<file path="src/rtl/lcd_vram_scanout.sv">
// Text-mode LCD scanout: walks the panel raster, fetches a character code from
// VRAM and a glyph row from the font ROM for every pixel, and drives RGB565
// panel signals with a fixed four-clock pipeline latency.
module lcd_vram_scanout #(
  parameter int unsigned H_ACTIVE = 480,
  parameter int unsigned H_FP     = 2,
  parameter int unsigned H_SYNC   = 41,
  parameter int unsigned H_BP     = 2,
  parameter int unsigned V_ACTIVE = 272,
  parameter int unsigned V_FP     = 2,
  parameter int unsigned V_SYNC   = 10,
  parameter int unsigned V_BP     = 2,
  parameter int unsigned COLS     = 60,
  parameter logic [15:0] FG       = 16'hFFFF,
  parameter logic [15:0] BG       = 16'h0000
) (
  input  logic        clk,
  input  logic        rst_n,
  output logic [9:0]  v_adb,
  output logic        v_ceb,
  output logic        v_oce,
  input  logic [7:0]  v_dout,
  output logic [11:0] font_addr,
  input  logic [7:0]  font_data,
  output logic        lcd_de,
  output logic        lcd_hsync,
  output logic        lcd_vsync,
  output logic [4:0]  lcd_r,
  output logic [5:0]  lcd_g,
  output logic [4:0]  lcd_b,
  output logic        vsync
);

  localparam int unsigned H_TOTAL = H_ACTIVE + H_FP + H_SYNC + H_BP;
  localparam int unsigned V_TOTAL = V_ACTIVE + V_FP + V_SYNC + V_BP;
  localparam int unsigned HW = $clog2(H_TOTAL);
  localparam int unsigned VW = $clog2(V_TOTAL);

  localparam logic [HW-1:0] H_LAST   = HW'(H_TOTAL - 1);
  localparam logic [HW-1:0] H_ACT    = HW'(H_ACTIVE);
  localparam logic [HW-1:0] H_SYNC_S = HW'(H_ACTIVE + H_FP);
  localparam logic [HW-1:0] H_SYNC_E = HW'(H_ACTIVE + H_FP + H_SYNC);
  localparam logic [VW-1:0] V_LAST   = VW'(V_TOTAL - 1);
  localparam logic [VW-1:0] V_ACT    = VW'(V_ACTIVE);
  localparam logic [VW-1:0] V_SYNC_S = VW'(V_ACTIVE + V_FP);
  localparam logic [VW-1:0] V_SYNC_E = VW'(V_ACTIVE + V_FP + V_SYNC);

  // run_q is low during reset and on the first post-release edge, so the
  // counters sit at (0,0) for exactly one cycle of fetch before advancing.
  logic          run_q;
  logic [HW-1:0] hcnt_q, hcnt_d;
  logic [VW-1:0] vcnt_q, vcnt_d;
  logic          de_raw, hs_raw, vs_raw;
  logic [9:0]    adb_q;

  // Pipeline tags: index 0 = stage t+1, 1 = t+2, 2 = t+3.
  logic [2:0]    de_p, hs_p, vs_p;
  logic [3:0]    row_p1, row_p2;
  logic [2:0]    bit_p1, bit_p2, bit_p3;
  logic          pixel_on;
  logic [15:0]   colour, colour_q;

  // Raster counter next-state; hcnt wraps into vcnt, vcnt wraps at frame end.
  always_comb begin
    hcnt_d = hcnt_q;
    vcnt_d = vcnt_q;
    if (run_q) begin
      if (hcnt_q == H_LAST) begin
        hcnt_d = '0;
        vcnt_d = (vcnt_q == V_LAST) ? '0 : vcnt_q + VW'(1);
      end else begin
        hcnt_d = hcnt_q + HW'(1);
      end
    end
  end

  assign de_raw = run_q && (hcnt_q < H_ACT) && (vcnt_q < V_ACT);
  assign hs_raw = !((hcnt_q >= H_SYNC_S) && (hcnt_q < H_SYNC_E));
  assign vs_raw = !((vcnt_q >= V_SYNC_S) && (vcnt_q < V_SYNC_E));

  // Cell index fits in 10 bits for any geometry with <= 1024 cells.
  assign v_adb = de_raw ? (10'(vcnt_q >> 4) * 10'(COLS) + 10'(hcnt_q >> 3)) : adb_q;
  assign v_ceb = de_raw;
  assign v_oce = de_raw;

  // Glyph row lookup uses the character code arriving two cycles after fetch.
  assign font_addr = de_p[1] ? {v_dout, row_p2} : '0;

  assign pixel_on = font_data[3'd7 - bit_p3];
  assign colour   = de_p[2] ? (pixel_on ? FG : BG) : '0;

  assign lcd_r = colour_q[15:11];
  assign lcd_g = colour_q[10:5];
  assign lcd_b = colour_q[4:0];

  // Raster counters, run flag and held VRAM address.
  always_ff @(posedge clk or negedge rst_n) begin
    if (!rst_n) begin
      run_q  <= 1'b0;
      hcnt_q <= '0;
      vcnt_q <= '0;
      adb_q  <= '0;
    end else begin
      run_q  <= 1'b1;
      hcnt_q <= hcnt_d;
      vcnt_q <= vcnt_d;
      adb_q  <= v_adb;
    end
  end

  // Delay line carrying timing and pixel-position tags alongside the fetch.
  always_ff @(posedge clk or negedge rst_n) begin
    if (!rst_n) begin
      de_p   <= '0;
      hs_p   <= '1;
      vs_p   <= '1;
      row_p1 <= '0;
      row_p2 <= '0;
      bit_p1 <= '0;
      bit_p2 <= '0;
      bit_p3 <= '0;
    end else begin
      de_p   <= {de_p[1:0], de_raw};
      hs_p   <= {hs_p[1:0], hs_raw};
      vs_p   <= {vs_p[1:0], vs_raw};
      row_p1 <= vcnt_q[3:0];
      row_p2 <= row_p1;
      bit_p1 <= hcnt_q[2:0];
      bit_p2 <= bit_p1;
      bit_p3 <= bit_p2;
    end
  end

  // Registered panel outputs and the CPU frame-wait flag.
  always_ff @(posedge clk or negedge rst_n) begin
    if (!rst_n) begin
      lcd_de    <= 1'b0;
      lcd_hsync <= 1'b1;
      lcd_vsync <= 1'b1;
      colour_q  <= '0;
      vsync     <= 1'b0;
    end else begin
      lcd_de    <= de_p[2];
      lcd_hsync <= hs_p[2];
      lcd_vsync <= vs_p[2];
      colour_q  <= colour;
      // Taken from next-state vcnt so it changes on hcnt 0 of the line.
      vsync     <= (vcnt_d >= V_ACT);
    end
  end

endmodule

</file>
<file path="config.mk">
export PLATFORM = ihp-sg13g2
export DESIGN_NAME = lcd_vram_scanout
export DESIGN_NICKNAME = d
export VERILOG_FILES = /design/src/rtl/lcd_vram_scanout.sv
export SDC_FILE = /design/constraint.sdc
export NUM_CORES = 1
export LEC_CHECK = 0
export ABC_AREA = 1
export CAP_MARGIN = 0
export CELL_PAD_IN_SITES_DETAIL_PLACEMENT = 0
export CELL_PAD_IN_SITES_GLOBAL_PLACEMENT = 1
export CORE_MARGIN = 20
export CORE_UTILIZATION = 40
export CTS_BUF_LIST = sg13g2_buf_2 sg13g2_buf_4 sg13g2_buf_8
export CTS_CLUSTER_DIAMETER = 30
export DETAILED_ROUTE_END_ITERATION = 6
export DONT_BUFFER_PORTS = 1
export PLACE_DENSITY_LB_ADDON = 0.1
export SYNTH_ARGS = -nofsm -noshare
export SYNTH_HDL_FRONTEND = slang
export SYNTH_SLANG_ARGS = --single-unit
</file>
<file path="constraint.sdc">
create_clock -name clk -period 2 [get_ports clk]
set_input_delay 0 -clock clk [delete_from_list [all_inputs] [get_ports clk]]
set_output_delay 0 -clock clk [all_outputs]
set_load 0.1 [all_outputs]
</file>
======== After elaboration in Yosys (flattened, before gate mapping) ========
Cells that the tools add are included.
word-level totals
  register bits ........................... 76
  word-level logic and storage cells ...... 48
cells by class
  $add $sub $neg .......................... 4
  $mul .................................... 1
  $lt $le $gt $ge ......................... 8
  eq/ne operators ......................... 2
  muxes and demuxes ....................... 10
  reductions and logical operators ........ 6
operators by type and width
  kind                                                                count
  2-to-1 mux 16 bit                                                   2
  2-to-1 mux 9 bit                                                    3
  2-to-1 mux 10 bit                                                   2
  greater-or-equal comparator 9 bit, second input constant            2
  less-than comparator 9 bit, second input constant                   2
  2-to-1 mux 12 bit                                                   1
  adder 10 x 1 -> 10 bit, second input constant                       1
  adder 10 x 7 -> 10 bit                                              1
  equality test 10 bit, second input constant                         1
  greater-or-equal comparator 10 x 9 -> 1 bit, second input constant  1
  less-than comparator 10 bit, second input constant                  1
  less-than comparator 10 x 9 -> 1 bit, second input constant         1
  adder 9 x 1 -> 9 bit, second input constant                         1
  equality test 9 bit, second input constant                          1
  multiplier 5 x 4 -> 8 bit, second input constant                    1
  logical AND 1 bit                                                   4
  less-than comparator 3 x 4 -> 1 bit, second input constant          1
  binary-select mux 1 bit (select 3 bit)                              1
  subtractor 3 bit, first input constant                              1
  logical NOT 1 bit                                                   2
  2-to-1 mux 1 bit                                                    1

======== Depth between registers and ports, before layout ========
Gate-level depths: netlist (run 1).
  depth in word-level cells ............... 5
  mapped depth ............................ 21
  depth with buffers taken out ............ 21

======== Worst setup path after synthesis (run 1) ========
OpenSTA, ideal clock, no wires.
  path kind ............................... reg-to-reg
  from .................................... register vcnt_q[8]
  to ...................................... register adb_q[4]
  data arrival time ....................... 1956 ps
  path slack .............................. -289 ps
  stages on the path, launching flop included .. 9
  buffers on the path ..................... 2
  cells stage by stage .................... dfrbpq_1 inv_1 nor3_1 nand3_1 nand3_1 buf_1 inv_1 buf_1 a21oi_1
on the way
  word-level cells in the longest chain between the ends .. 3
RTL lines
  item                        line  RTL
  start: declaration          52    logic [VW-1:0] vcnt_q, vcnt_d;
  start signal: assignment    106   vcnt_q <= vcnt_d;
  less-than comparator 9 bit  77    assign de_raw = run_q && (hcnt_q < H_ACT) && (vcnt_q < V_ACT);
  logical AND 1 bit           77
  named net v_ceb             20    output logic v_ceb,
  2-to-1 mux 10 bit           82    assign v_adb = de_raw ? (10'(vcnt_q >> 4) * 10'(COLS) + 10'(hcnt_q >> 3)) : adb_q;
  named net v_adb[4]          19    output logic [9:0] v_adb,
  end signal: assignment      107   adb_q <= v_adb;
  end: declaration            54    logic [9:0] adb_q;
The timed path passes the listed nets, and every way through them passes these cells.
A chain may end at the register's enable or synchronous reset.

======== Worst setup path in the final report (run 1) ========
  from .................................... register vcnt_q[6]
  to ...................................... output port v_adb[9]
on the way
  word-level cells in the longest chain between the ends .. 3
  elaborated cells on any way between the ends .. 5
  those cells by class .................... add/sub: 1; mul: 1; order compare: 1; mux: 1; reduce/logical: 1
RTL lines
  item                                                                     line
  multiplier 5 x 4 -> 8 bit or less-than comparator 9 bit (tied branches)  82, 77
  adder 10 x 7 -> 10 bit or logical AND 1 bit (tied branches)              82, 77
  2-to-1 mux 10 bit *                                                      82
  end: declaration                                                         19
Every way passes the cells marked *; elsewhere a longest branch is shown, timed or not.

==> results.md, run 1 <==
- The global-route wire length before repair is 13,540 um.
- The utilization of the core after routing is 0.4863.
- STA classifies the critical path endpoint as a primary output.
- After clock tree synthesis, the clock-pin slew on the worst setup and hold paths is 0.03 ns.
- The placer's final routability congestion estimate is 0.4743.
- In this run the cell area measured after placement is 5538 sq um.
- After legalization and detailed placement, the total HPWL measured 6290 um.
- The average size of a mapped cell is 15.64 sq um.
- The flow ran to the end, but the final reports show violations.
- TritonCTS built the clock tree.
- The total wirelength of the detailed-routed design is 9073 um.
- In the post-synthesis netlist, the cell with the most instances is dfrbpq_1.
- The Metal3 routing resource usage after global routing is 0.08302.
- In the global route stage, Metal4 resource usage came out at 0.0001887.
- The multiplexer area fraction after synthesis is 0.003323.
- The pre-antenna-repair detailed-routing pass consisted of 4 iterations.
- The setup path with the least slack is of type register to primary output.
- The switching share of total power is 0.2710.
- The maximum number of pins on one net before global-route repair is 62.
- The cell type contributing the most total cell area after synthesis is dfrbpq_1.
- After synthesis, the most frequently instantiated cells are 61 x dfrbpq_1, 53 x inv_1, 50 x nand2_1.
- Of the cells placed in the final design, the portion with a size suffix greater than 1 is 0.2098.
- After global routing the overflow that remains totals 0.
- The busiest layer in global routing is Metal2.
- The worst setup path is launched from a register.
- The vertical die dimension is 156.8 um.
- Adding up every negative setup slack in the final design gives 0 ns.
- For this run, the number of standard cells in the final layout without fillers is 410.
- The root buffer cell chosen for the clock tree is buf_4.
- The dominant combinational cell family by area after synthesis is simple AND/OR/NAND/NOR gates.
- The max-slew violation count is 0.
- In the post-synthesis netlist, the biggest area contributors are dfrbpq_1 55%, nand2_1 6.6%, xnor2_1 5.6%.
- Measured against its own limit, the worst slew margin works out to 0.7536.
- The final reports fail on max-fanout violations.
- After synthesis the cells add up to 5460 sq um.
- Counting I/O delays and the setup requirement, the final critical path takes 1.927 ns.
- At the pin with the least slew margin, the transition time is 0.6179 ns.
- The synthesized-area fraction occupied by ao, oa, aoi and oai cells was 0.08008.
- The die area is 24,600 sq um.
- The share of synthesized area in the top cell type comes to 0.5474.
- Compared with the post-synthesis result, the final layout area differs by 17.81%.
- The count of buffers added on input and output ports is 0.
- Max-cap violations in this run came to 0.
- The number of different library cells in the post-synthesis netlist is 30.
- The post-route DRC violation count is 0.
- The wire length per cell after detailed routing is 22.13 um.
- In the finished design, the share of the clock period the worst path needs comes to 0.9633.
- In this run the standard cell core region covers 13,230 sq um.
- The timing-limited maximum frequency is 519.1 MHz.
- For this run, global-route usage on Metal2 was measured as 0.1194.
- The number of global-route vias before repair came to 2,234.
- The die boundary width is 156.8 um.
- The worst setup slack after layout is 0.07348 ns.
- The initial antenna violation count was 0.
- The repair_antennas step left the layout with diodes totalling 0.
- The routed layout has 2,272 vias.
- The cell area after layout is 6432 sq um.
- The setup clock skew after layout is 0.003881 ns.
- The count of mapped cells out of synthesis is 349.
- The area share of xor/xnor cells in the synthesized design is 0.05583.
- The detail route stage leaves a number of antenna-violating nets equal to 0.
- For this design the static power due to leakage is 456.7 nW.
- The worst IR drop on VDD is 9.815 mV.
- Counting flops and latches in the post-synthesis netlist gives 61.
- The per-cell via count in the routed design is 5.541.
- The total design power is 3.687 mW.
- The arrival time of the worst setup path is 1.93 ns.
- The internal power component is 2.687 mW.
- The synthesized-area fraction occupied by and/or/nand/nor cells is 0.2227.
- The power per standard cell area is 573.1 nW/um^2.
- The number of buffers created by CTS is 17.
- The global-route usage over all layers is 0.04964.
- The first-iteration detailed-routing DRC count is 115.
- The worst endpoint required time is 2.00 ns.
- The maximum buffer depth of the clock tree is 2.
- OpenSTA, run right after detailed placement, puts the worst setup slack at 0.1862 ns.
- Setup violations remaining at the end of the flow were counted as 0.
- The class of the worst hold path is register to register.
- The share of power burned in the clock network is 0.295.
- Of the total power, registers draw 0.513.
- The number of max-fanout violations in the final report is 1.
- The net switching power is 999.0 uW.
- The worst-skew pair later-pin latency is 0.33 ns.
- Tap insertion was completed with 0 tapcells.
- The number of hold violations in the final report was 0.
- Final hold analysis gives a worst-case slack of 0.1923 ns.
- For this run, the register share of the synthesized area comes to 0.5474.
- The H-tree depth is 4.
- For this run, the number of Yosys warnings is 1.
- Among all flip-flop cells after synthesis, the most frequent one is dfrbpq_1.
- The number of ports placed on the die boundary is 62.
- The number of placed instances, taps included is 351.
- The clock net in this run drives a total of 61 sinks.
- Row generation in the floorplan step produced 30 rows.
- The synthesized net count is 367.
- The net count reported at finish is 415.
- Of all nets on the critical path, the largest fanout is 6.
- The combinational fraction of design power is 0.192.
- The initial utilization of the core area, before any placement, comes to 0.4128.
- Setup repair after global routing could not meet its margin everywhere.
[power groups by stage]
stage	logic, mW	clock network (mW)	registers [mW]
final	0.706	1.09	1.89
after global routing	0.746	1.16	1.90
after CTS	0.695	1.11	1.90
after detailed placement	0.657	0	1.91
after global placement	0.660	0	1.91
after floorplan	0.584	0	1.92
[area by class of cell]
class,count,area [sq um]
clock inverters,3,16.33
multi-input cells,209,2047
tie cells,1,7.258
clock buffers,29,500.8
inverters,58,348.4
repair buffers,49,517.1
flip-flops and latches,61,2996
fillers,796,6795
[worst paths after layout]
path | slack, ns | startpoint | depth (start not counted) | endpoint
max | 0.07 | vcnt_q[6]$_DFF_PN0_ | 16 | v_adb[9]
min | 0.19 | bit_p2[1]$_DFF_PN0_ | 0 | bit_p3[1]$_DFF_PN0_
max reg2reg | 0.33 | vcnt_q[8]$_DFF_PN0_ | 10 | vsync$_DFF_PN0_
min reg2reg | 0.19 | bit_p2[1]$_DFF_PN0_ | 0 | bit_p3[1]$_DFF_PN0_
max in group asynchronous | 1.18 | rst_n | 4 | lcd_hsync$_DFF_PN1_
min in group asynchronous | 0.40 | rst_n | 2 | adb_q[4]$_DFF_PN0_
[critical path, stage by stage, from the launching register on]
cell and delay, ns:
dfrbpq_2 0.22, nand2_2 0.11, nand3_1 0.09, nand3_1 0.14, nand3_1 0.11, nand2_2 0.08
nand2b_1 0.07, nand3_1 0.09, buf_1 0.10, a21oi_2 0.08, a21oi_2 0.07, nor2b_2 0.08
nand2_1 0.06, nand2_1 0.04, nand3_1 0.09, nand2_2 0.06, buf_8 0.11
[logic make-up (layout without fill, tap and decap cells)]
logic type,count (synthesis),after routing
AO/OA/AOI/OAI,47,47
XOR/XNOR,21,21
buffers and inverters,78,139
flip-flops,61,61
multiplexers,1,1
other,1,1
AND/OR/NAND/NOR,140,140
[routing by layer]
| layer | part of all wire | wire length (um) |
|---|---|---|
| Metal5 | 0 | 0 |
| Metal4 | 0.014 | 130 |
| Metal3 | 0.46 | 4200 |
| Metal2 | 0.52 | 4741 |
[layout by cell type (no fill, tap or decap), drive strengths merged]
cell / instances
a21o: 2
nand3b: 1
and3: 3
nor3: 21
tiehi: 1
mux2: 1
nand4: 5
nor2: 25
a21oi: 28
dlygate4sd3: 4
o21ai: 15
dfrbpq: 61
nand2: 55
a22oi: 2
nand2b: 5
buf: 74
and2: 3
nor4: 2
inv: 61
nor2b: 4
nand3: 16
xnor2: 21
[timing repair]
| item | 4_1_cts | 5_1_grt |
|---|---|---|
| endpoints found under the setup margin | 3 | 10 |
| pin swaps | 1 | 8 |
| setup buffers | 3 | 10 |
| hold buffers | 4 | 0 |
| resized for setup | 8 | 26 |
| endpoints found under the hold margin | 62 | 0 |
[sequential cells by signal, summed over array words and instances, names as in the netlist, 4 cells and up]
name,cells
adb_q,10
hcnt_q,10
vcnt_q,9
row_p1,4
row_p2,4
Power figures use the tool's default switching activity.
==> run 2, diff against run 1 <==
--- a/config.mk
+++ b/config.mk
@@ -16,6 +16,7 @@
 export DETAILED_ROUTE_END_ITERATION = 6
 export DONT_BUFFER_PORTS = 1
 export PLACE_DENSITY_LB_ADDON = 0.1
+export SLEW_MARGIN = 5
 export SYNTH_ARGS = -nofsm -noshare
 export SYNTH_HDL_FRONTEND = slang
 export SYNTH_SLANG_ARGS = --single-unit
==> constraint.sdc (replaced) <==
create_clock -name clk -period 2 [get_ports clk]
set_input_delay 0.4 -clock clk [delete_from_list [all_inputs] [get_ports clk]]
set_output_delay 0.4 -clock clk [all_outputs]
set_load 0.1 [all_outputs]
==> run 2 against run 1 <==
  * The flow finishes with violations (max-fanout violations, negative setup slack)
  * Total power is 0.62% higher
  * Critical path depth is 2 higher
  * Non-clock buffer count is 7 higher
  * First-iteration DRC count is 45% lower
  * Worst setup slack worse by 0.35 ns
  * Clock skew is 0.0028 ns higher
==> results.md, run 2 (same netlist as run 1, synthesis figures left out) <==
- The run finished, with violations left.
- The checks that failed: max-fanout violations, negative setup slack.
- The arrival time of the worst setup path is 1.88 ns (-0.05 ns).
- The per-cell via count in the routed design came to 5.412 (-2.3%).
- The total wirelength of the detailed-routed design is 9162 um (+0.98%).
- The number of buffers created by CTS was 17 (unchanged).
- The vertical die dimension is 156.8 um (unchanged).
- Walking the worst path, the cells encountered are nand2_2 -> nand3_1 -> nand2_1 -> nand2_2 -> nand3_1 -> nand2_2 -> nand2b_1 -> nand2_2 -> nand2_2 -> nand2_1 -> nand2_1 -> nand2_1 -> nand2_1 -> nor3_1 -> nand2_1 -> nand3_1 -> nand2_2 -> buf_8.
- The well tap count came to 0 (unchanged).
- The routed wire length on Metal4 is 56 um (-57%).
- The number of iterations in the first detailed-routing pass came to 4 (unchanged).
- The fill cell total of the finished layout is 791 (-0.63%).
- The highest fanout seen on the critical path is 5 (-1).
- The number of diodes added for antenna fixing is 0 (unchanged).
- The proportion of power drawn by flip-flops and latches is 0.511 (-0.002).
- The max-slew violation count was 0 (unchanged).
- The largest registers in the layout are adb_q (10), hcnt_q (10), vcnt_q (9).
- TritonCTS built the clock tree.
- The die boundary width is 156.8 um (unchanged).
- The worst IR drop on VDD is 9.144 mV (-6.8%).
- The initial antenna violation count is 0 (unchanged).
- The worst setup slack after layout is -0.2792 ns (-0.3527 ns).
- The setup slack after placement is -0.004046 ns (-0.1903 ns).
- The net count reported at finish is 422 (+1.7%).
- The count of nets left with antenna violations after detail routing came to 0 (unchanged).
- The sequential standard cell area is 2999 sq um (+0.12%).
- The post-route fraction of the period consumed by the critical path is 1.140 (+0.1764).
- The count of input and output buffers is 0 (unchanged).
- The worst reg-to-reg setup slack is 0.32 ns (about the same).
- The number of global-route vias before repair came to 2,378 (+6.4%).
- The remaining max-slew budget at the tightest pin is 0.8317 (+0.07811).
- The placer's final routability congestion estimate was 0.4617 (-2.7%).
- The switching share of total power is 0.2682 (-0.002754).
- The combinational fraction of design power is 0.195 (+0.003).
- The share of power burned in the clock network is 0.294 (about the same).
- The number of max-cap violations came to 0 (unchanged).
- The die area is 24,600 sq um (unchanged).
- The slew at the pin closest to its max-slew limit is 0.4220 ns (-0.1959 ns).
- The time the final worst path needs with I/O delays and setup is 2.279 ns (+0.3527 ns).
- The post-route DRC violation count came to 0 (unchanged).
- The worst-skew pair later-pin latency is 0.33 ns (about the same).
- On the critical path, the stage with the largest delay is an instance of dfrbpq_2.
- The hold buffer count at cts came to 0 (-4).
- The net switching power is 995.0 uW (-0.40%).
- The buffer and inverter count on the worst path was 1 (-1).
- The number of hold violations in the final report is 0 (unchanged).
- The final HPWL from detailed placement is 6561 um (+4.3%).
- Setup repair after global routing could not meet its margin everywhere.
- The timing-limited maximum frequency is 438.7 MHz (-15%).
- The worst setup path is of the register to primary output kind.
- Leaving out fill and tap cells, the most frequent cell in the layout is dfrbpq_1.
- The leakage component of the power is 446.3 nW (-2.3%).
- The worst hold slack after final layout came to 0.1777 ns (-0.01460 ns).
- The wire length per cell after detailed routing is 21.97 um (-0.71%).
- The Metal3 routed wirelength is 3901 um (-7.1%).
- The cell at the root of the clock tree is buf_4.
- The worst setup path is launched from a register.
- The global-route wire length before repair is 14,190 um (+4.8%).
- The maximum buffer depth of the clock tree is 2 (unchanged).
- The H-tree depth came to 4 (unchanged).
- The number of endpoints failing setup at the final stage is 4 (+4).
- The core area is 13,230 sq um (unchanged).
- The multi-input gate area in the final layout is 2108 sq um (+3.0%).
- The maximum number of pins on one net before global-route repair came to 62 (unchanged).
- The number of ports placed on the die boundary came to 62 (unchanged).
- Compared with the post-synthesis result, the final layout area differs by 22.13%.
- The fraction of layout instances using a drive strength above 1 is 0.2614 (+0.05163).
- The top cell types in the final layout, fill and taps aside, are 55 x dfrbpq_1, 51 x inv_1, 39 x nand2_1, 34 x buf_1, 32 x buf_8.
- The first-iteration detailed-routing DRC count is 63 (-45%).
- The clock transition time at the flip-flop clock pins of the worst setup and hold paths came to 0.03 ns (about the same).
- The overall via count from detail_route is 2,257 (-0.66%).
- The total clock sinks is 61 (unchanged).
- The kind of end point of the critical path is a primary output.
- The Metal2 routed wirelength after detailed routing is 5204 um (+9.8%).
- The setup clock skew after layout is 0.006697 ns (+0.002816 ns).
- The internal power component is 2.714 mW (+1.0%).
- The longest individual stage delay on the worst path is 0.21 ns (about the same).
- The worst endpoint required time is 1.60 ns (-0.40 ns).
- The effective utilization at floorplan is 0.4128 (unchanged).
- The number of max-fanout violations in the final report is 1 (unchanged).
- The global-route usage over all layers is 0.05239 (+0.002751).
- The class of the worst hold path is input pin to async pin.
- The power per standard cell area came to 556.3 nW/um^2 (-2.9%).
- Grouping stages by cell kind, the critical path spends the most delay in simple AND/OR/NAND/NOR gates.
- The total global routing overflow is 0 (unchanged).
- The placement row count is 30 (unchanged).
## run 2: cell types whose count changed in the layout (fill, tap and decap cells not counted), moves of 5 or more
cell / delta
buf_8: +11
a21oi_2: +9
a21oi_1: -9
inv_2: +5
buf_1: +6
## run 2: cell type report
| cell class | count | share of cell area |
|---|---|---|
| flip-flops and latches | 61 | 0.4498 |
| multi-input cells | 209 | 0.3162 |
| clock inverters | 3 | 0.002449 |
| tie cells | 1 | 0.001088 |
| inverters | 58 | 0.05279 |
| clock buffers | 29 | 0.07510 |
| repair buffers | 56 | 0.1026 |
## run 2: power by group through the flow
stage | registers, mW | clock network (mW) | logic [mW]
detailed placement | 1.91 | 0 | 0.716
CTS | 1.90 | 1.13 | 0.722
global route | 1.90 | 1.18 | 0.757
finish | 1.90 | 1.09 | 0.722
global placement | 1.91 | 0 | 0.716
floorplan | 1.92 | 0 | 0.586
## run 2: worst paths after layout
check	cells past startpoint	to	start
max	18	v_adb[9]	vcnt_q[5]$_DFF_PN0_
min	0	hcnt_q[0]$_DFFE_PN0P_	rst_n
max reg2reg	18	adb_q[9]$_DFF_PN0_	vcnt_q[5]$_DFF_PN0_
min reg2reg	0	bit_p3[2]$_DFF_PN0_	bit_p2[2]$_DFF_PN0_
max in group asynchronous	0	adb_q[9]$_DFF_PN0_	rst_n
min in group clk	0	bit_p3[2]$_DFF_PN0_	bit_p2[2]$_DFF_PN0_
## run 2: layer usage
layer,vias up,part of all wire,track usage
Metal5,-,0,0
Metal4,0,0.0061,0.0001887
Metal3,11,0.43,0.08764
Metal2,975,0.57,0.1260
Metal1,1271,-,-
## run 2: metrics by stage
stage / total power, mW / utilization / TNS (ns) / instance area [sq um] / instances
detailed placement: 2.630 / 0.4406 / -0.004046 / 5828 / 365
finish: 3.709 / 0.5041 / -0.9637 / 6668 / 417
floorplan: 2.502 / - / 0 / 5499 / 349
CTS: 3.747 / 0.4940 / -1.146 / 6534 / 412
global route: 3.845 / 0.5041 / -1.837 / 6668 / 417
global placement: 2.627 / 0.4406 / 0 / 5828 / 365
## run 2: timing repair
item / 4_1_cts / 5_1_grt
resized for setup: 20 / 21
endpoints found under the setup margin: 12 / 12
pin swaps: 14 / 14
setup buffers: 15 / 5
